[src/rtl/scan_mux_nx1.sv]
// N-input, WIDTH-bit multiplexer with a registered valid/ready output.
// Static mode follows sel; scan mode visits enabled channels round-robin, DWELL accepted samples each.
module scan_mux_nx1 #(
    parameter int WIDTH = 1,
    parameter int N     = 4,
    parameter int SELW  = 2,
    parameter int DWELL = 1
) (
    input  logic                 clk,
    input  logic                 rst,
    input  logic [N*WIDTH-1:0]   din,
    input  logic [SELW-1:0]      sel,
    input  logic                 mode,
    input  logic [N-1:0]         en_mask,
    input  logic                 out_ready,
    output logic [WIDTH-1:0]     dout,
    output logic [SELW-1:0]      dout_ch,
    output logic                 dout_valid,
    output logic                 scan_wrap
);

    localparam int CW = (DWELL > 1) ? $clog2(DWELL) : 1;

    typedef enum logic {
        ST_STATIC = 1'b0,
        ST_SCAN   = 1'b1
    } state_t;

    state_t            state_q, state_d;
    logic              free;
    logic [SELW-1:0]   ptr_q, ptr_d, ptr_base;
    logic [CW-1:0]     cnt_q, cnt_d, cnt_base, cnt_eff;
    logic [SELW-1:0]   eff, nxt;
    logic              any_en, found_nxt;
    logic [WIDTH-1:0]  dout_d;
    logic [SELW-1:0]   dout_ch_d;
    logic              dout_valid_d, scan_wrap_d;

    // A stalled output freezes everything, so a stall never advances the scan.
    assign free = !dout_valid || out_ready;

    // State register
    always_ff @(posedge clk) begin
        if (rst) state_q <= ST_STATIC;
        else     state_q <= state_d;
    end

    // Next state: mode is only taken on free cycles
    always_comb begin
        state_d = state_q;
        if (free) state_d = mode ? ST_SCAN : ST_STATIC;
    end

    // Entering scan restarts from channel 0 with an empty dwell count.
    assign ptr_base = (state_q == ST_STATIC) ? '0 : ptr_q;
    assign cnt_base = (state_q == ST_STATIC) ? '0 : cnt_q;

    // Channel search: eff = first enabled at/after ptr, nxt = first enabled strictly after eff.
    always_comb begin
        // NOTE: every comb output gets a default first so no path can infer a latch.
        any_en    = 1'b0;
        eff       = '0;
        found_nxt = 1'b0;
        nxt       = '0;
        for (int i = 0; i < N; i++) begin
            if (!any_en && en_mask[(int'(ptr_base) + i) % N]) begin
                any_en = 1'b1;
                eff    = SELW'((int'(ptr_base) + i) % N);
            end
        end
        for (int i = 1; i <= N; i++) begin
            if (!found_nxt && en_mask[(int'(eff) + i) % N]) begin
                found_nxt = 1'b1;
                nxt       = SELW'((int'(eff) + i) % N);
            end
        end
    end

    assign cnt_eff = (eff != ptr_base) ? '0 : cnt_base;

    // Output / datapath next values
    always_comb begin
        dout_d       = dout;
        dout_ch_d    = dout_ch;
        dout_valid_d = dout_valid;
        scan_wrap_d  = scan_wrap;
        ptr_d        = ptr_q;
        cnt_d        = cnt_q;
        if (free) begin
            scan_wrap_d = 1'b0;
            if (state_d == ST_STATIC) begin
                if (int'(sel) < N) begin
                    dout_d       = din[int'(sel)*WIDTH +: WIDTH];
                    dout_ch_d    = sel;
                    dout_valid_d = 1'b1;
                end else begin
                    dout_valid_d = 1'b0;
                end
            end else if (!any_en) begin
                dout_valid_d = 1'b0;
                ptr_d        = ptr_base;
                cnt_d        = cnt_base;
            end else begin
                dout_d       = din[int'(eff)*WIDTH +: WIDTH];
                dout_ch_d    = eff;
                dout_valid_d = 1'b1;
                if (cnt_eff == CW'(DWELL - 1)) begin
                    ptr_d       = nxt;
                    cnt_d       = '0;
                    scan_wrap_d = (nxt <= eff);
                end else begin
                    ptr_d = eff;
                    cnt_d = cnt_eff + CW'(1);
                end
            end
        end
    end

    // NOTE: sequential state uses non-blocking assignments so all registers sample pre-edge values.
    always_ff @(posedge clk) begin
        if (rst) begin
            dout       <= '0;
            dout_ch    <= '0;
            dout_valid <= 1'b0;
            scan_wrap  <= 1'b0;
            ptr_q      <= '0;
            cnt_q      <= '0;
        end else begin
            dout       <= dout_d;
            dout_ch    <= dout_ch_d;
            dout_valid <= dout_valid_d;
            scan_wrap  <= scan_wrap_d;
            ptr_q      <= ptr_d;
            cnt_q      <= cnt_d;
        end
    end

endmodule

[config.mk]
export PLATFORM = asap7
export DESIGN_NAME = scan_mux_nx1
export DESIGN_NICKNAME = d
export VERILOG_FILES = /design/src/rtl/scan_mux_nx1.sv
export SDC_FILE = /design/constraint.sdc
export NUM_CORES = 1
export LEC_CHECK = 0
export BUFFER_PORTS_ARGS = -buffer_cell BUFx4_ASAP7_75t_R
export CORE_MARGIN = 1.2
export CORE_UTILIZATION = 49
export CORNER = TC
export CTS_CLUSTER_DIAMETER = 25
export DETAILED_ROUTE_END_ITERATION = 10
export PLACE_DENSITY_LB_ADDON = 0.3
export SLEW_MARGIN = 40
export SYNTH_ARGS = -nofsm -noshare
export SYNTH_HDL_FRONTEND = slang
export SYNTH_SLANG_ARGS = --single-unit
[constraint.sdc]
# times in ps, capacitances in fF
create_clock -name clk -period 900 [get_ports clk]
set_input_delay 135 -clock clk [delete_from_list [all_inputs] [get_ports clk]]
set_output_delay 135 -clock clk [all_outputs]
set_load 2 [all_outputs]
==> flow_results.xml, run 1 <==
<?xml version="1.0" encoding="UTF-8"?>
<metrics>
  <group name="global_route">
    <metric name="wire_length_of_the_first_global_routing_pass" unit="um">497</metric>
    <metric name="globalRoute.totalOverflow" unit="">0</metric>
    <metric name="globalRouteTotalUtil" unit="%">6.12</metric>
    <metric name="largest_net_degree_at_the_start_of_global_routing" unit="">15</metric>
    <metric name="first_global_vias" unit="">1158</metric>
  </group>
  <group name="logic_synthesis">
    <metric name="syn-instance-count" unit="">138</metric>
    <metric name="ys_ff_latch" unit="">9</metric>
    <metric name="synth_comb_area_leader" unit="">compound AO/OA/AOI/OAI gates</metric>
    <metric name="yosysTopAreaCell" unit="">DFFHQNx1</metric>
    <metric name="synth_top_cells_by_count" unit="">INVx1, OR3x1, OA21x2, AO21x1</metric>
    <metric name="yosysMostFrequentCell" unit="">INVx1</metric>
    <metric name="seq_area_frac_synth" unit="%">17.4</metric>
    <metric name="synth_area_per_cell" unit="um2">0.109</metric>
    <metric name="netlist_area" unit="um2">15.1</metric>
    <metric name="yosys_warnings" unit="">1</metric>
    <metric name="share_of_the_synthesized_area_in_compound_gates_ao_oa_aoi_oai" unit="%">36.1</metric>
    <metric name="synth_fa_ha_area_share" unit="%">0</metric>
    <metric name="synth_async_sr_flop_share" unit="%">0</metric>
    <metric name="synth_top_cells_by_area" unit="">DFFHQNx1, OR3x1, OA21x2, AO21x1, NOR2x1</metric>
    <metric name="post_synth_xor_area_fraction" unit="%">2.13</metric>
    <metric name="mappedNetlistNets" unit="">152</metric>
    <metric name="yosys_most_used_dff" unit="">DFFHQNx1</metric>
    <metric name="synth-simple-area-share" unit="%">34.2</metric>
    <metric name="synthDominantCellAreaShare" unit="%">17.4</metric>
    <metric name="synth_cell_type_count" unit="">30</metric>
  </group>
  <group name="timing">
    <metric name="worst_slack" unit="ps">472</metric>
    <metric name="timing.setup.tns" unit="ps">0</metric>
    <metric name="final_min_period_over_clock_period" unit="%">47.5</metric>
    <metric name="finalClockSkew" unit="ps">2.25</metric>
    <metric name="min_period" unit="ps">428</metric>
    <metric name="final-setup-viol-count" unit="">0</metric>
    <metric name="fmax" unit="MHz">2340</metric>
    <metric name="holdWs" unit="ps">60.7</metric>
    <metric name="tightestPinTransition" unit="ps">95.7</metric>
    <metric name="timing_hold_violations_final" unit="">0</metric>
    <metric name="setup_repair_after_global_routing_missed_its_margin" unit="">no</metric>
    <metric name="finalMaxSlewViolations" unit="">0</metric>
    <metric name="max-slew-margin-rel" unit="%">70.1</metric>
  </group>
  <group name="clock_network">
    <metric name="cts.repair_timing.setup_buffer_count" unit="">0</metric>
    <metric name="clock_sink_total" unit="">9</metric>
    <metric name="cts-buffers-inserted" unit="">3</metric>
    <metric name="clock_tree.buffer_depth" unit="">2</metric>
    <metric name="hold_bufs_inserted_after_cts" unit="">0</metric>
    <metric name="worstSkewPairLatency" unit="ps">39</metric>
    <metric name="post_cts_resized" unit="">0</metric>
    <metric name="ctsRootBufferMaster" unit="">BUFx2</metric>
    <metric name="clock_tree.htree_level_count" unit="">1</metric>
    <metric name="clk_transition_reported_paths" unit="ps">18</metric>
    <metric name="cts_tree" unit="">built</metric>
  </group>
  <group name="setup_path">
    <metric name="data_arrival_critical_path" unit="ps">454</metric>
    <metric name="critPathLaunchType" unit="">register</metric>
    <metric name="worst_r2r_endpoint" unit="">scan_wrap$_SDFFE_PP0P_</metric>
    <metric name="ff2ff_path_depth" unit="">9</metric>
    <metric name="cp-startpoint" unit="">state_q$_SDFF_PP0_</metric>
    <metric name="rrSetupSlack" unit="ps">472</metric>
    <metric name="worstSetupEndpoint" unit="">scan_wrap$_SDFFE_PP0P_</metric>
    <metric name="worstReg2RegStart" unit="">state_q$_SDFF_PP0_</metric>
    <metric name="critical_path.endpoint_type" unit="">register</metric>
    <metric name="worstSetupPathType" unit="">register to register</metric>
    <metric name="crit_required" unit="ps">926</metric>
    <metric name="worstPathMaxFanout" unit="">14</metric>
  </group>
  <group name="flow_run">
    <metric name="max-cap-violations" unit="">0</metric>
  </group>
  <group name="layout">
    <metric name="share_of_layout_cells_above_drive_strength_1" unit="%">37.3</metric>
    <metric name="layout-area-overhead-vs-synth" unit="%">16.2</metric>
    <metric name="post_layout_net_count" unit="">168</metric>
    <metric name="antenna-diode-count" unit="">0</metric>
  </group>
  <group name="placed_design">
    <metric name="place_hpwl" unit="um">238</metric>
    <metric name="gpl.final_weighted_congestion" unit="">0.487</metric>
    <metric name="post-place-ws" unit="ps">429</metric>
    <metric name="buffer_ports.inserted" unit="">18</metric>
  </group>
  <group name="routing">
    <metric name="routed_wirelength" unit="um">299</metric>
    <metric name="first_pass_iters" unit="">3</metric>
    <metric name="m3_length" unit="um">145</metric>
    <metric name="detail_route.drc_violations" unit="">0</metric>
    <metric name="detail_route.vias_per_cell" unit="">6.74</metric>
    <metric name="drt_iter0_drc" unit="">35</metric>
    <metric name="final_antenna_net_count" unit="">0</metric>
    <metric name="m2Wirelength" unit="um">107</metric>
    <metric name="m4_length" unit="um">33</metric>
    <metric name="avgRoutedWirePerCell" unit="um">1.57</metric>
    <metric name="route.vias.total" unit="">1288</metric>
  </group>
  <group name="power_and_ir_drop">
    <metric name="combPwrFrac" unit="%">45.8</metric>
    <metric name="seqPwrFrac" unit="%">34.1</metric>
    <metric name="ir_drop" unit="mV">1.69</metric>
    <metric name="p_sw" unit="mW">0.0153</metric>
    <metric name="p_clk_share" unit="%">20.1</metric>
    <metric name="power.density_cell_area" unit="mW/mm2">2440</metric>
    <metric name="netSwitchingFraction" unit="%">35.8</metric>
    <metric name="power.leakage" unit="nW">14.2</metric>
    <metric name="p_int" unit="mW">0.0275</metric>
  </group>
  <group name="die">
    <metric name="io_pins" unit="">19</metric>
    <metric name="placementRows" unit="">19</metric>
    <metric name="initial_core_utilization" unit="%">53.9</metric>
    <metric name="die_width" unit="um">7.95</metric>
    <metric name="die_height" unit="um">7.95</metric>
    <metric name="floorplan.die_area" unit="um2">63.2</metric>
    <metric name="core-area" unit="um2">28.0</metric>
  </group>
  <group name="min_path">
    <metric name="timing.hold.worst.class" unit="">register to register</metric>
  </group>
  <group name="status">
    <metric name="outcome" unit="">finished, final reports clean</metric>
  </group>
</metrics>
[stage by stage]
step,utilization [%],power (mW),std cells,instance area (um2)
after CTS,62.7,0.0428,191,17.5
after global routing,62.7,0.0444,191,17.5
after global placement,61.6,0.0342,187,17.2
after detailed placement,61.6,0.0344,187,17.2
after floorplan,-,0.0312,138,15.1
final,62.7,0.0428,191,17.5
[final cells by class]
class	count	area [um2]
clock buffers	4	0.292
fillers	154	10.4
inverters	17	0.744
multi-input cells	105	10.9
flip-flops and latches	9	2.62
well taps	38	1.11
repair buffers	18	1.84
[layer usage]
layer / track usage [%] / up-vias / part of all wire [%]
M4: 2.37 / 15 / 11
M6: 0 / 0 / 0
M2: 13.4 / 670 / 36
M7: 0 / - / 0
M1: - / 517 / -
M5: 1.67 / 0 / 4.0
M3: 12.2 / 86 / 48
[flip-flops by register name, summed over array words and instances, names as in the netlist]
name and flops:
dout_ch 2, dout_valid 1, dout 1, ptr_q 2, cnt_q 1, scan_wrap 1, state_q 1
[worst min-delay path by stage]
stage                                   from            endpoint  slack (ps)  cells after the start
after floorplan           cnt_q$_SDFFE_PP0P_  cnt_q$_SDFFE_PP0P_          57                      2
after global placement    cnt_q$_SDFFE_PP0P_  cnt_q$_SDFFE_PP0P_          60                      2
after detailed placement  cnt_q$_SDFFE_PP0P_  cnt_q$_SDFFE_PP0P_          61                      2
after CTS                 cnt_q$_SDFFE_PP0P_  cnt_q$_SDFFE_PP0P_          61                      2
after global routing      cnt_q$_SDFFE_PP0P_  cnt_q$_SDFFE_PP0P_          63                      2
final                     cnt_q$_SDFFE_PP0P_  cnt_q$_SDFFE_PP0P_          61                      2
[power groups by stage]
stage                     sequential [mW]  clock, mW  combinational, mW
after floorplan                    0.0142          0             0.0169
after global placement             0.0149          0             0.0193
after detailed placement           0.0149          0             0.0195
after CTS                          0.0146    0.00868             0.0196
after global routing               0.0146    0.00914             0.0206
final                              0.0146    0.00860             0.0196
[worst max-delay path, cell delays in order, from the launching register on]
cell,delay (ps)
DFFHQNx1,91
NOR2x2,54
AO21x1,38
OR4x1,42
OA21x2,26
NAND2x2,23
AOI221x1,42
OR3x1,42
OR4x1,42
AOI21x1,12
[cells in the final DEF (no fill, tap or decap), drive strengths merged, types with 5 or more instances in the layout]
| master | Yosys | final |
|---|---|---|
| BUF | 7 | 22 |
| INV | 17 | 17 |
| OR3 | 16 | 16 |
| OA21 | 12 | 12 |
| AO21 | 11 | 11 |
| NOR2 | 10 | 10 |
| DFFHQN | 9 | 9 |
| NAND2 | 9 | 9 |
| AND2 | 8 | 8 |
| AOI21 | 6 | 6 |
| OAI21 | 5 | 5 |
| OR4 | 5 | 5 |
| OR2 | 5 | 5 |
[kinds of logic (layout without fill, tap and decap cells)]
kind of cell | count (synthesis) | after routing
compound gates | 47 | 47
xor+xnor | 2 | 2
flops | 9 | 9
buf+inv | 24 | 39
simple gates | 56 | 56
Power figures use the tool's default switching activity.
==> run 2, diff against run 1 <==
--- a/config.mk
+++ b/config.mk
@@ -5,6 +5,7 @@
 export SDC_FILE = /design/constraint.sdc
 export NUM_CORES = 1
 export LEC_CHECK = 0
+export ABC_AREA = 1
 export BUFFER_PORTS_ARGS = -buffer_cell BUFx4_ASAP7_75t_R
 export CORE_MARGIN = 1.2
 export CORE_UTILIZATION = 49
==> constraint.sdc (replaced) <==
# times in ps, capacitances in fF
create_clock -name clk -period 430 [get_ports clk]
set_input_delay 64.5 -clock clk [delete_from_list [all_inputs] [get_ports clk]]
set_output_delay 64.5 -clock clk [all_outputs]
set_load 2 [all_outputs]
==> flow_results.xml, run 2 <==
<?xml version="1.0" encoding="UTF-8"?>
<metrics>
  <group name="status">
    <metric name="outcome" unit="">finished, violations left</metric>
    <metric name="failed_checks" unit="">negative setup slack</metric>
  </group>
  <group name="layout">
    <metric name="num-fill-cells" unit="">227</metric>
    <metric name="share_of_layout_cells_above_drive_strength_1" unit="%">40.6</metric>
    <metric name="layout-area-overhead-vs-synth" unit="%">38.2</metric>
    <metric name="reg_top3" unit="">dout_ch: 2 flops, ptr_q: 2 flops</metric>
    <metric name="final_common_cell" unit="">BUFx3</metric>
    <metric name="post_layout_net_count" unit="">264</metric>
    <metric name="final_cell_area" unit="um2">27.4</metric>
    <metric name="non_filler_cells_final" unit="">295</metric>
    <metric name="antenna-diode-count" unit="">0</metric>
    <metric name="layout_common_cells" unit="">BUFx3, NAND2x1, OAI21x1, INVx1, AOI21x1</metric>
  </group>
  <group name="die">
    <metric name="die_height" unit="um">8.76</metric>
    <metric name="io_pins" unit="">19</metric>
    <metric name="core-area" unit="um2">39.2</metric>
    <metric name="initial_core_utilization" unit="%">50.5</metric>
    <metric name="die_width" unit="um">8.76</metric>
    <metric name="floorplan.die_area" unit="um2">76.8</metric>
    <metric name="placementRows" unit="">23</metric>
  </group>
  <group name="logic_synthesis">
    <metric name="synth_area_per_cell" unit="um2">0.108</metric>
    <metric name="synth-simple-area-share" unit="%">35.4</metric>
    <metric name="synth_top_cells_by_area" unit="">OAI21x1, NAND2x1, DFFHQNx1, AOI21x1, NOR2x1</metric>
    <metric name="share_of_the_synthesized_area_in_compound_gates_ao_oa_aoi_oai" unit="%">38.4</metric>
    <metric name="ys_ff_latch" unit="">9</metric>
    <metric name="seq_area_frac_synth" unit="%">13.2</metric>
    <metric name="synth_cell_type_count" unit="">24</metric>
    <metric name="post_synth_xor_area_fraction" unit="%">4.26</metric>
    <metric name="synthDominantCellAreaShare" unit="%">16.5</metric>
    <metric name="synth_fa_ha_area_share" unit="%">0</metric>
    <metric name="yosys_most_used_dff" unit="">DFFHQNx1</metric>
    <metric name="synth_async_sr_flop_share" unit="%">0</metric>
    <metric name="syn-instance-count" unit="">183</metric>
    <metric name="mappedNetlistNets" unit="">197</metric>
    <metric name="yosysTopAreaCell" unit="">OAI21x1</metric>
    <metric name="synth_comb_area_leader" unit="">compound AO/OA/AOI/OAI gates</metric>
    <metric name="yosys_warnings" unit="">1</metric>
    <metric name="synth_top_cells_by_count" unit="">NAND2x1, OAI21x1, INVx1, AOI21x1, NOR2x1</metric>
    <metric name="yosysMostFrequentCell" unit="">NAND2x1</metric>
    <metric name="netlist_area" unit="um2">19.8</metric>
  </group>
  <group name="routing">
    <metric name="detail_route.vias_per_cell" unit="">5.99</metric>
    <metric name="first_pass_iters" unit="">2</metric>
    <metric name="drt_iter0_drc" unit="">7</metric>
    <metric name="final_antenna_net_count" unit="">0</metric>
    <metric name="m2Wirelength" unit="um">145</metric>
    <metric name="m4_length" unit="um">28</metric>
    <metric name="detail_route.drc_violations" unit="">0</metric>
    <metric name="routed_wirelength" unit="um">430</metric>
    <metric name="avgRoutedWirePerCell" unit="um">1.46</metric>
    <metric name="route.vias.total" unit="">1766</metric>
    <metric name="m3_length" unit="um">240</metric>
  </group>
  <group name="clock_network">
    <metric name="clock_sink_total" unit="">9</metric>
    <metric name="cts_tree" unit="">built</metric>
    <metric name="clock_tree.buffer_depth" unit="">2</metric>
    <metric name="ctsRootBufferMaster" unit="">BUFx2</metric>
    <metric name="clock_tree.htree_level_count" unit="">1</metric>
    <metric name="worstSkewPairLatency" unit="ps">41</metric>
    <metric name="clk_transition_reported_paths" unit="ps">21</metric>
    <metric name="cts-buffers-inserted" unit="">3</metric>
  </group>
  <group name="timing">
    <metric name="min_period" unit="ps">448</metric>
    <metric name="fmax" unit="MHz">2230</metric>
    <metric name="setup_repair_after_global_routing_missed_its_margin" unit="">yes</metric>
    <metric name="final-setup-viol-count" unit="">3</metric>
    <metric name="timing_hold_violations_final" unit="">0</metric>
    <metric name="max-slew-margin-rel" unit="%">76.7</metric>
    <metric name="final_min_period_over_clock_period" unit="%">104</metric>
    <metric name="worst_slack" unit="ps">-17.5</metric>
    <metric name="finalClockSkew" unit="ps">3.86</metric>
    <metric name="finalMaxSlewViolations" unit="">0</metric>
    <metric name="tightestPinTransition" unit="ps">74.6</metric>
  </group>
  <group name="global_route">
    <metric name="wire_length_of_the_first_global_routing_pass" unit="um">751</metric>
    <metric name="globalRoute.totalOverflow" unit="">0</metric>
    <metric name="globalRouteTotalUtil" unit="%">7.52</metric>
    <metric name="first_global_vias" unit="">1763</metric>
    <metric name="largest_net_degree_at_the_start_of_global_routing" unit="">12</metric>
  </group>
  <group name="placed_design">
    <metric name="gpl.final_weighted_congestion" unit="">0.518</metric>
    <metric name="post_dp_cell_area" unit="um2">26.4</metric>
    <metric name="post-place-ws" unit="ps">-19.1</metric>
    <metric name="place_hpwl" unit="um">373</metric>
    <metric name="buffer_ports.inserted" unit="">18</metric>
    <metric name="place_inst" unit="">285</metric>
  </group>
  <group name="power_and_ir_drop">
    <metric name="ir_drop" unit="mV">1.34</metric>
    <metric name="power.leakage" unit="nW">24.5</metric>
    <metric name="power.density_cell_area" unit="mW/mm2">6100</metric>
  </group>
  <group name="setup_path">
    <metric name="crit_required" unit="ps">457</metric>
    <metric name="critPathLaunchType" unit="">register</metric>
    <metric name="critical_path.endpoint_type" unit="">register</metric>
    <metric name="worstPathMaxFanout" unit="">7</metric>
    <metric name="worstSetupPathType" unit="">register to register</metric>
    <metric name="data_arrival_critical_path" unit="ps">474</metric>
  </group>
  <group name="flow_run">
    <metric name="max-cap-violations" unit="">0</metric>
  </group>
  <group name="min_path">
    <metric name="timing.hold.worst.class" unit="">input port to register</metric>
  </group>
</metrics>
-- run 2: cell types whose count changed in the layout (fill, tap and decap cells not counted), sizes merged, moves of 4 or more --
cell   before  now
AND2        8    4
AOI21       6   19
BUF        22   69
INV        17   27
NAND2       9   38
NOR2       10   22
OAI21       5   28
OR2         5    0
OR3        16    1
OR4         5    0
-- run 2: where the power goes --
| part | internal (mW) | switching [mW] | leakage, nW |
|---|---|---|---|
| Sequential | 0.0284 | 0.00172 | 2.03 |
| Combinational | 0.0514 | 0.0591 | 21.9 |
| Clock | 0.0168 | 0.00956 | 0.512 |
-- run 2: cell families after synthesis --
family / count (synthesis)
AO/OA/AOI/OAI: 68
XOR/XNOR: 5
buffers and inverters: 30
flip-flops: 9
AND/OR/NAND/NOR: 71
-- run 2: repair_timing --
action / in CTS / in global routing
setup endpoints to repair: 3 / 4
pin swaps: 14 / 4
hold buffers: 0 / 0
resized for setup: 1 / 1
setup buffers: 4 / 2
-- run 2: worst paths after layout --
| check | startpoint | endpoint | slack [ps] | depth (start not counted) |
|---|---|---|---|---|
| worst max-delay path | state_q$_SDFF_PP0_ | scan_wrap$_SDFFE_PP0P_ | -18 | 17 |
| worst max register to register | state_q$_SDFF_PP0_ | scan_wrap$_SDFFE_PP0P_ | -18 | 17 |
| worst min-delay path | rst | ptr_q[1]$_SDFFE_PP0P_ | 42 | 2 |
| worst min register to register | cnt_q$_SDFFE_PP0P_ | cnt_q$_SDFFE_PP0P_ | 65 | 2 |
-- run 2: critical path, cell delays in order, from the launching register on --
cell and delay (ps):
DFFHQNx1 69, BUFx6f 28, NOR2x2 17, XOR2x1 40, NAND2x1 25, NAND2x1 27
OAI21x1 16, OAI21x1 40, NAND2x1 18, NAND2x1 27, NAND2x2 17, NAND2x2 18
NOR2x2 20, NAND2x2 18, NAND2x1 12, OAI21x1 14, NAND2x1 12, AOI21x1 13
-- run 2: per-layer routing --
| metal | part of all wire, % | track usage, % |
|---|---|---|
| M7 | 0 | 0 |
| M6 | 0 | 0 |
| M5 | 3.7 | 2.61 |
| M4 | 6.5 | 1.44 |
| M3 | 56 | 17.3 |
| M2 | 34 | 14.7 |
-- run 2: final cells by class --
class	instances	area (um2)	area share, %
Clock buffer	4	0.423	1.54
Inverter	27	1.28	4.68
Multi-Input combinational cell	144	15.5	56.5
Sequential cell	9	2.62	9.58
Tap cell	46	1.34	4.90
Timing Repair Buffer	65	6.24	22.8
-- run 2: through the flow --
stage | power (mW) | TNS (ps) | hold slack (ps) | util (%)
2_1_floorplan | 0.106 | -29.1 | 59.2 | -
3_3_place_gp | 0.136 | -9.54 | 64.6 | 67.3
3_5_place_dp | 0.138 | -36.0 | 65.0 | 67.3
4_1_cts | 0.165 | -20.9 | 41.6 | 69.3
5_1_grt | 0.174 | -75.8 | 40.8 | 69.8
6_report | 0.167 | -25.2 | 42.4 | 69.8
==> run 3, diff against run 2 <==
--- a/config.mk
+++ b/config.mk
@@ -8,7 +8,7 @@
 export ABC_AREA = 1
 export BUFFER_PORTS_ARGS = -buffer_cell BUFx4_ASAP7_75t_R
 export CORE_MARGIN = 1.2
-export CORE_UTILIZATION = 49
+export CORE_UTILIZATION = 53
 export CORNER = TC
 export CTS_CLUSTER_DIAMETER = 25
 export DETAILED_ROUTE_END_ITERATION = 10
==> flow_results.xml, run 3 (synthesized netlist as in run 2, its figures left out) <==
<?xml version="1.0" encoding="UTF-8"?>
<metrics>
  <group name="placed_design">
    <metric name="buffer_ports.inserted" unit="">18</metric>
    <metric name="gpl.final_weighted_congestion" unit="">0.505</metric>
    <metric name="post_dp_cell_area" unit="um2">25.1</metric>
    <metric name="place_hpwl" unit="um">334</metric>
  </group>
  <group name="timing">
    <metric name="final-setup-viol-count" unit="">3</metric>
    <metric name="timing_hold_violations_final" unit="">0</metric>
    <metric name="fmax" unit="MHz">2280</metric>
    <metric name="min_period" unit="ps">439</metric>
    <metric name="setup_repair_after_global_routing_missed_its_margin" unit="">yes</metric>
    <metric name="finalMaxSlewViolations" unit="">0</metric>
    <metric name="timing.setup.tns" unit="ps">-24.6</metric>
    <metric name="final_min_period_over_clock_period" unit="%">102</metric>
    <metric name="worst_slack" unit="ps">-9.11</metric>
    <metric name="max-slew-margin-rel" unit="%">79.9</metric>
    <metric name="finalClockSkew" unit="ps">3.43</metric>
    <metric name="tightestPinTransition" unit="ps">64.3</metric>
  </group>
  <group name="layout">
    <metric name="final_common_cell" unit="">BUFx3</metric>
    <metric name="layout_common_cells" unit="">BUFx3, NAND2x1, OAI21x1, INVx1, AOI21x1</metric>
    <metric name="antenna-diode-count" unit="">0</metric>
    <metric name="reg_top3" unit="">dout_ch: 2 flops, ptr_q: 2 flops</metric>
    <metric name="post_layout_net_count" unit="">254</metric>
    <metric name="fin_util" unit="%">73.0</metric>
    <metric name="share_of_layout_cells_above_drive_strength_1" unit="%">37.7</metric>
    <metric name="layout-area-overhead-vs-synth" unit="%">32.3</metric>
    <metric name="final_cell_area" unit="um2">26.2</metric>
  </group>
  <group name="clock_network">
    <metric name="clock_sink_total" unit="">9</metric>
    <metric name="clock_tree.htree_level_count" unit="">1</metric>
    <metric name="clk_transition_reported_paths" unit="ps">20</metric>
    <metric name="cts-buffers-inserted" unit="">3</metric>
    <metric name="cts_tree" unit="">built</metric>
    <metric name="worstSkewPairLatency" unit="ps">39</metric>
    <metric name="hold_bufs_inserted_after_cts" unit="">0</metric>
    <metric name="clock_tree.buffer_depth" unit="">2</metric>
    <metric name="ctsRootBufferMaster" unit="">BUFx2</metric>
  </group>
  <group name="status">
    <metric name="failed_checks" unit="">negative setup slack</metric>
    <metric name="outcome" unit="">finished, violations left</metric>
  </group>
  <group name="routing">
    <metric name="m4_length" unit="um">33</metric>
    <metric name="route.vias.total" unit="">1666</metric>
    <metric name="final_antenna_net_count" unit="">0</metric>
    <metric name="m2Wirelength" unit="um">124</metric>
    <metric name="m3_length" unit="um">210</metric>
    <metric name="routed_wirelength" unit="um">376</metric>
    <metric name="detail_route.vias_per_cell" unit="">5.89</metric>
    <metric name="detail_route.drc_violations" unit="">0</metric>
    <metric name="drt_iter0_drc" unit="">6</metric>
    <metric name="avgRoutedWirePerCell" unit="um">1.33</metric>
    <metric name="first_pass_iters" unit="">2</metric>
  </group>
  <group name="global_route">
    <metric name="first_global_vias" unit="">1623</metric>
    <metric name="globalRouteTotalUtil" unit="%">6.96</metric>
    <metric name="globalRoute.totalOverflow" unit="">0</metric>
    <metric name="wire_length_of_the_first_global_routing_pass" unit="um">650</metric>
    <metric name="largest_net_degree_at_the_start_of_global_routing" unit="">12</metric>
  </group>
  <group name="power_and_ir_drop">
    <metric name="power.density_cell_area" unit="mW/mm2">6100</metric>
    <metric name="p_int" unit="mW">0.0923</metric>
    <metric name="p_sw" unit="mW">0.0676</metric>
    <metric name="p_clk_share" unit="%">16.2</metric>
    <metric name="total_power" unit="mW">0.160</metric>
    <metric name="seqPwrFrac" unit="%">18.8</metric>
    <metric name="netSwitchingFraction" unit="%">42.3</metric>
    <metric name="ir_drop" unit="mV">1.94</metric>
    <metric name="combPwrFrac" unit="%">65.0</metric>
    <metric name="power.leakage" unit="nW">22.8</metric>
  </group>
  <group name="setup_path">
    <metric name="worstSetupPathType" unit="">register to register</metric>
    <metric name="worstPathMaxFanout" unit="">6</metric>
    <metric name="crit_required" unit="ps">460</metric>
    <metric name="critPathLaunchType" unit="">register</metric>
    <metric name="data_arrival_critical_path" unit="ps">469</metric>
    <metric name="critical_path.endpoint_type" unit="">register</metric>
  </group>
  <group name="die">
    <metric name="die_height" unit="um">8.52</metric>
    <metric name="placementRows" unit="">22</metric>
    <metric name="core-area" unit="um2">35.9</metric>
    <metric name="die_width" unit="um">8.52</metric>
    <metric name="initial_core_utilization" unit="%">55.2</metric>
    <metric name="floorplan.die_area" unit="um2">72.5</metric>
    <metric name="io_pins" unit="">19</metric>
  </group>
  <group name="flow_run">
    <metric name="max-cap-violations" unit="">0</metric>
  </group>
  <group name="min_path">
    <metric name="timing.hold.worst.class" unit="">input port to register</metric>
  </group>
</metrics>
-- run 3: cell count changes in the layout (fill, tap and decap cells not counted), sizes merged --
cell | before | now
BUF | 69 | 59
-- run 3: layout make-up --
| class | count | area [um2] |
|---|---|---|
| sequential | 9 | 2.62 |
| clock buffer | 4 | 0.423 |
| inverter | 27 | 1.25 |
| fill | 213 | 9.70 |
| multi-input combinational | 144 | 15.5 |
| tap | 44 | 1.28 |
| timing repair buffer | 55 | 5.16 |
-- run 3: power groups by stage --
| stage | logic, mW | registers (mW) | clock network, mW |
|---|---|---|---|
| 6_report | 0.104 | 0.0301 | 0.0259 |
| 4_1_cts | 0.103 | 0.0302 | 0.0261 |
| 3_5_place_dp | 0.0997 | 0.0310 | 0 |
| 5_1_grt | 0.109 | 0.0303 | 0.0270 |
| 3_3_place_gp | 0.0981 | 0.0310 | 0 |
| 2_1_floorplan | 0.0751 | 0.0311 | 0 |
-- run 3: final timing paths --
path / start / endpoint / slack (ps) / depth (start not counted)
max: state_q$_SDFF_PP0_ / ptr_q[1]$_SDFFE_PP0P_ / -9 / 16
min: rst / ptr_q[0]$_SDFFE_PP0P_ / 42 / 2
max reg2reg: state_q$_SDFF_PP0_ / ptr_q[1]$_SDFFE_PP0P_ / -9 / 16
min reg2reg: cnt_q$_SDFFE_PP0P_ / cnt_q$_SDFFE_PP0P_ / 66 / 2
-- run 3: repair_timing --
action	CTS	global route
pin swaps	9	10
setup endpoints to repair	1	3
cloned	0	0
resized for setup	1	0
setup buffers	5	2
-- run 3: per-stage QoR --
stage	std cells	hold WS [ps]	worst slack, ps
2_1_floorplan	183	59.2	-13.0
3_5_place_dp	272	65.5	-10.6
4_1_cts	281	42.1	-9.07
3_3_place_gp	272	65.3	-2.59
5_1_grt	283	40.7	-26.5
6_report	283	42.4	-9.11
-- run 3: routing by layer --
layer	vias to the layer above	share of wire (%)	global-route usage [%]
M1	701	-	-
M2	883	33	13.2
M3	71	56	16.5
M4	11	8.8	1.72
M5	0	1.9	1.67
M6	0	0	0
M7	-	0	0
-- run 3: worst max-delay path, cell delays in order, from the launching register on --
cell and delay (ps):
DFFHQNx1 68, BUFx3 30, NOR2x2 17, XOR2x1 40, NAND2x1 27, NAND2x1 27, AOI21x1 17, AOI21x1 33
BUFx3 28, NOR2x1 11, OAI21x1 20, OAI21x1 23, NOR2x2 24, AOI21x1 19, OAI21x1 18, OAI21x1 13
AOI21x1 12
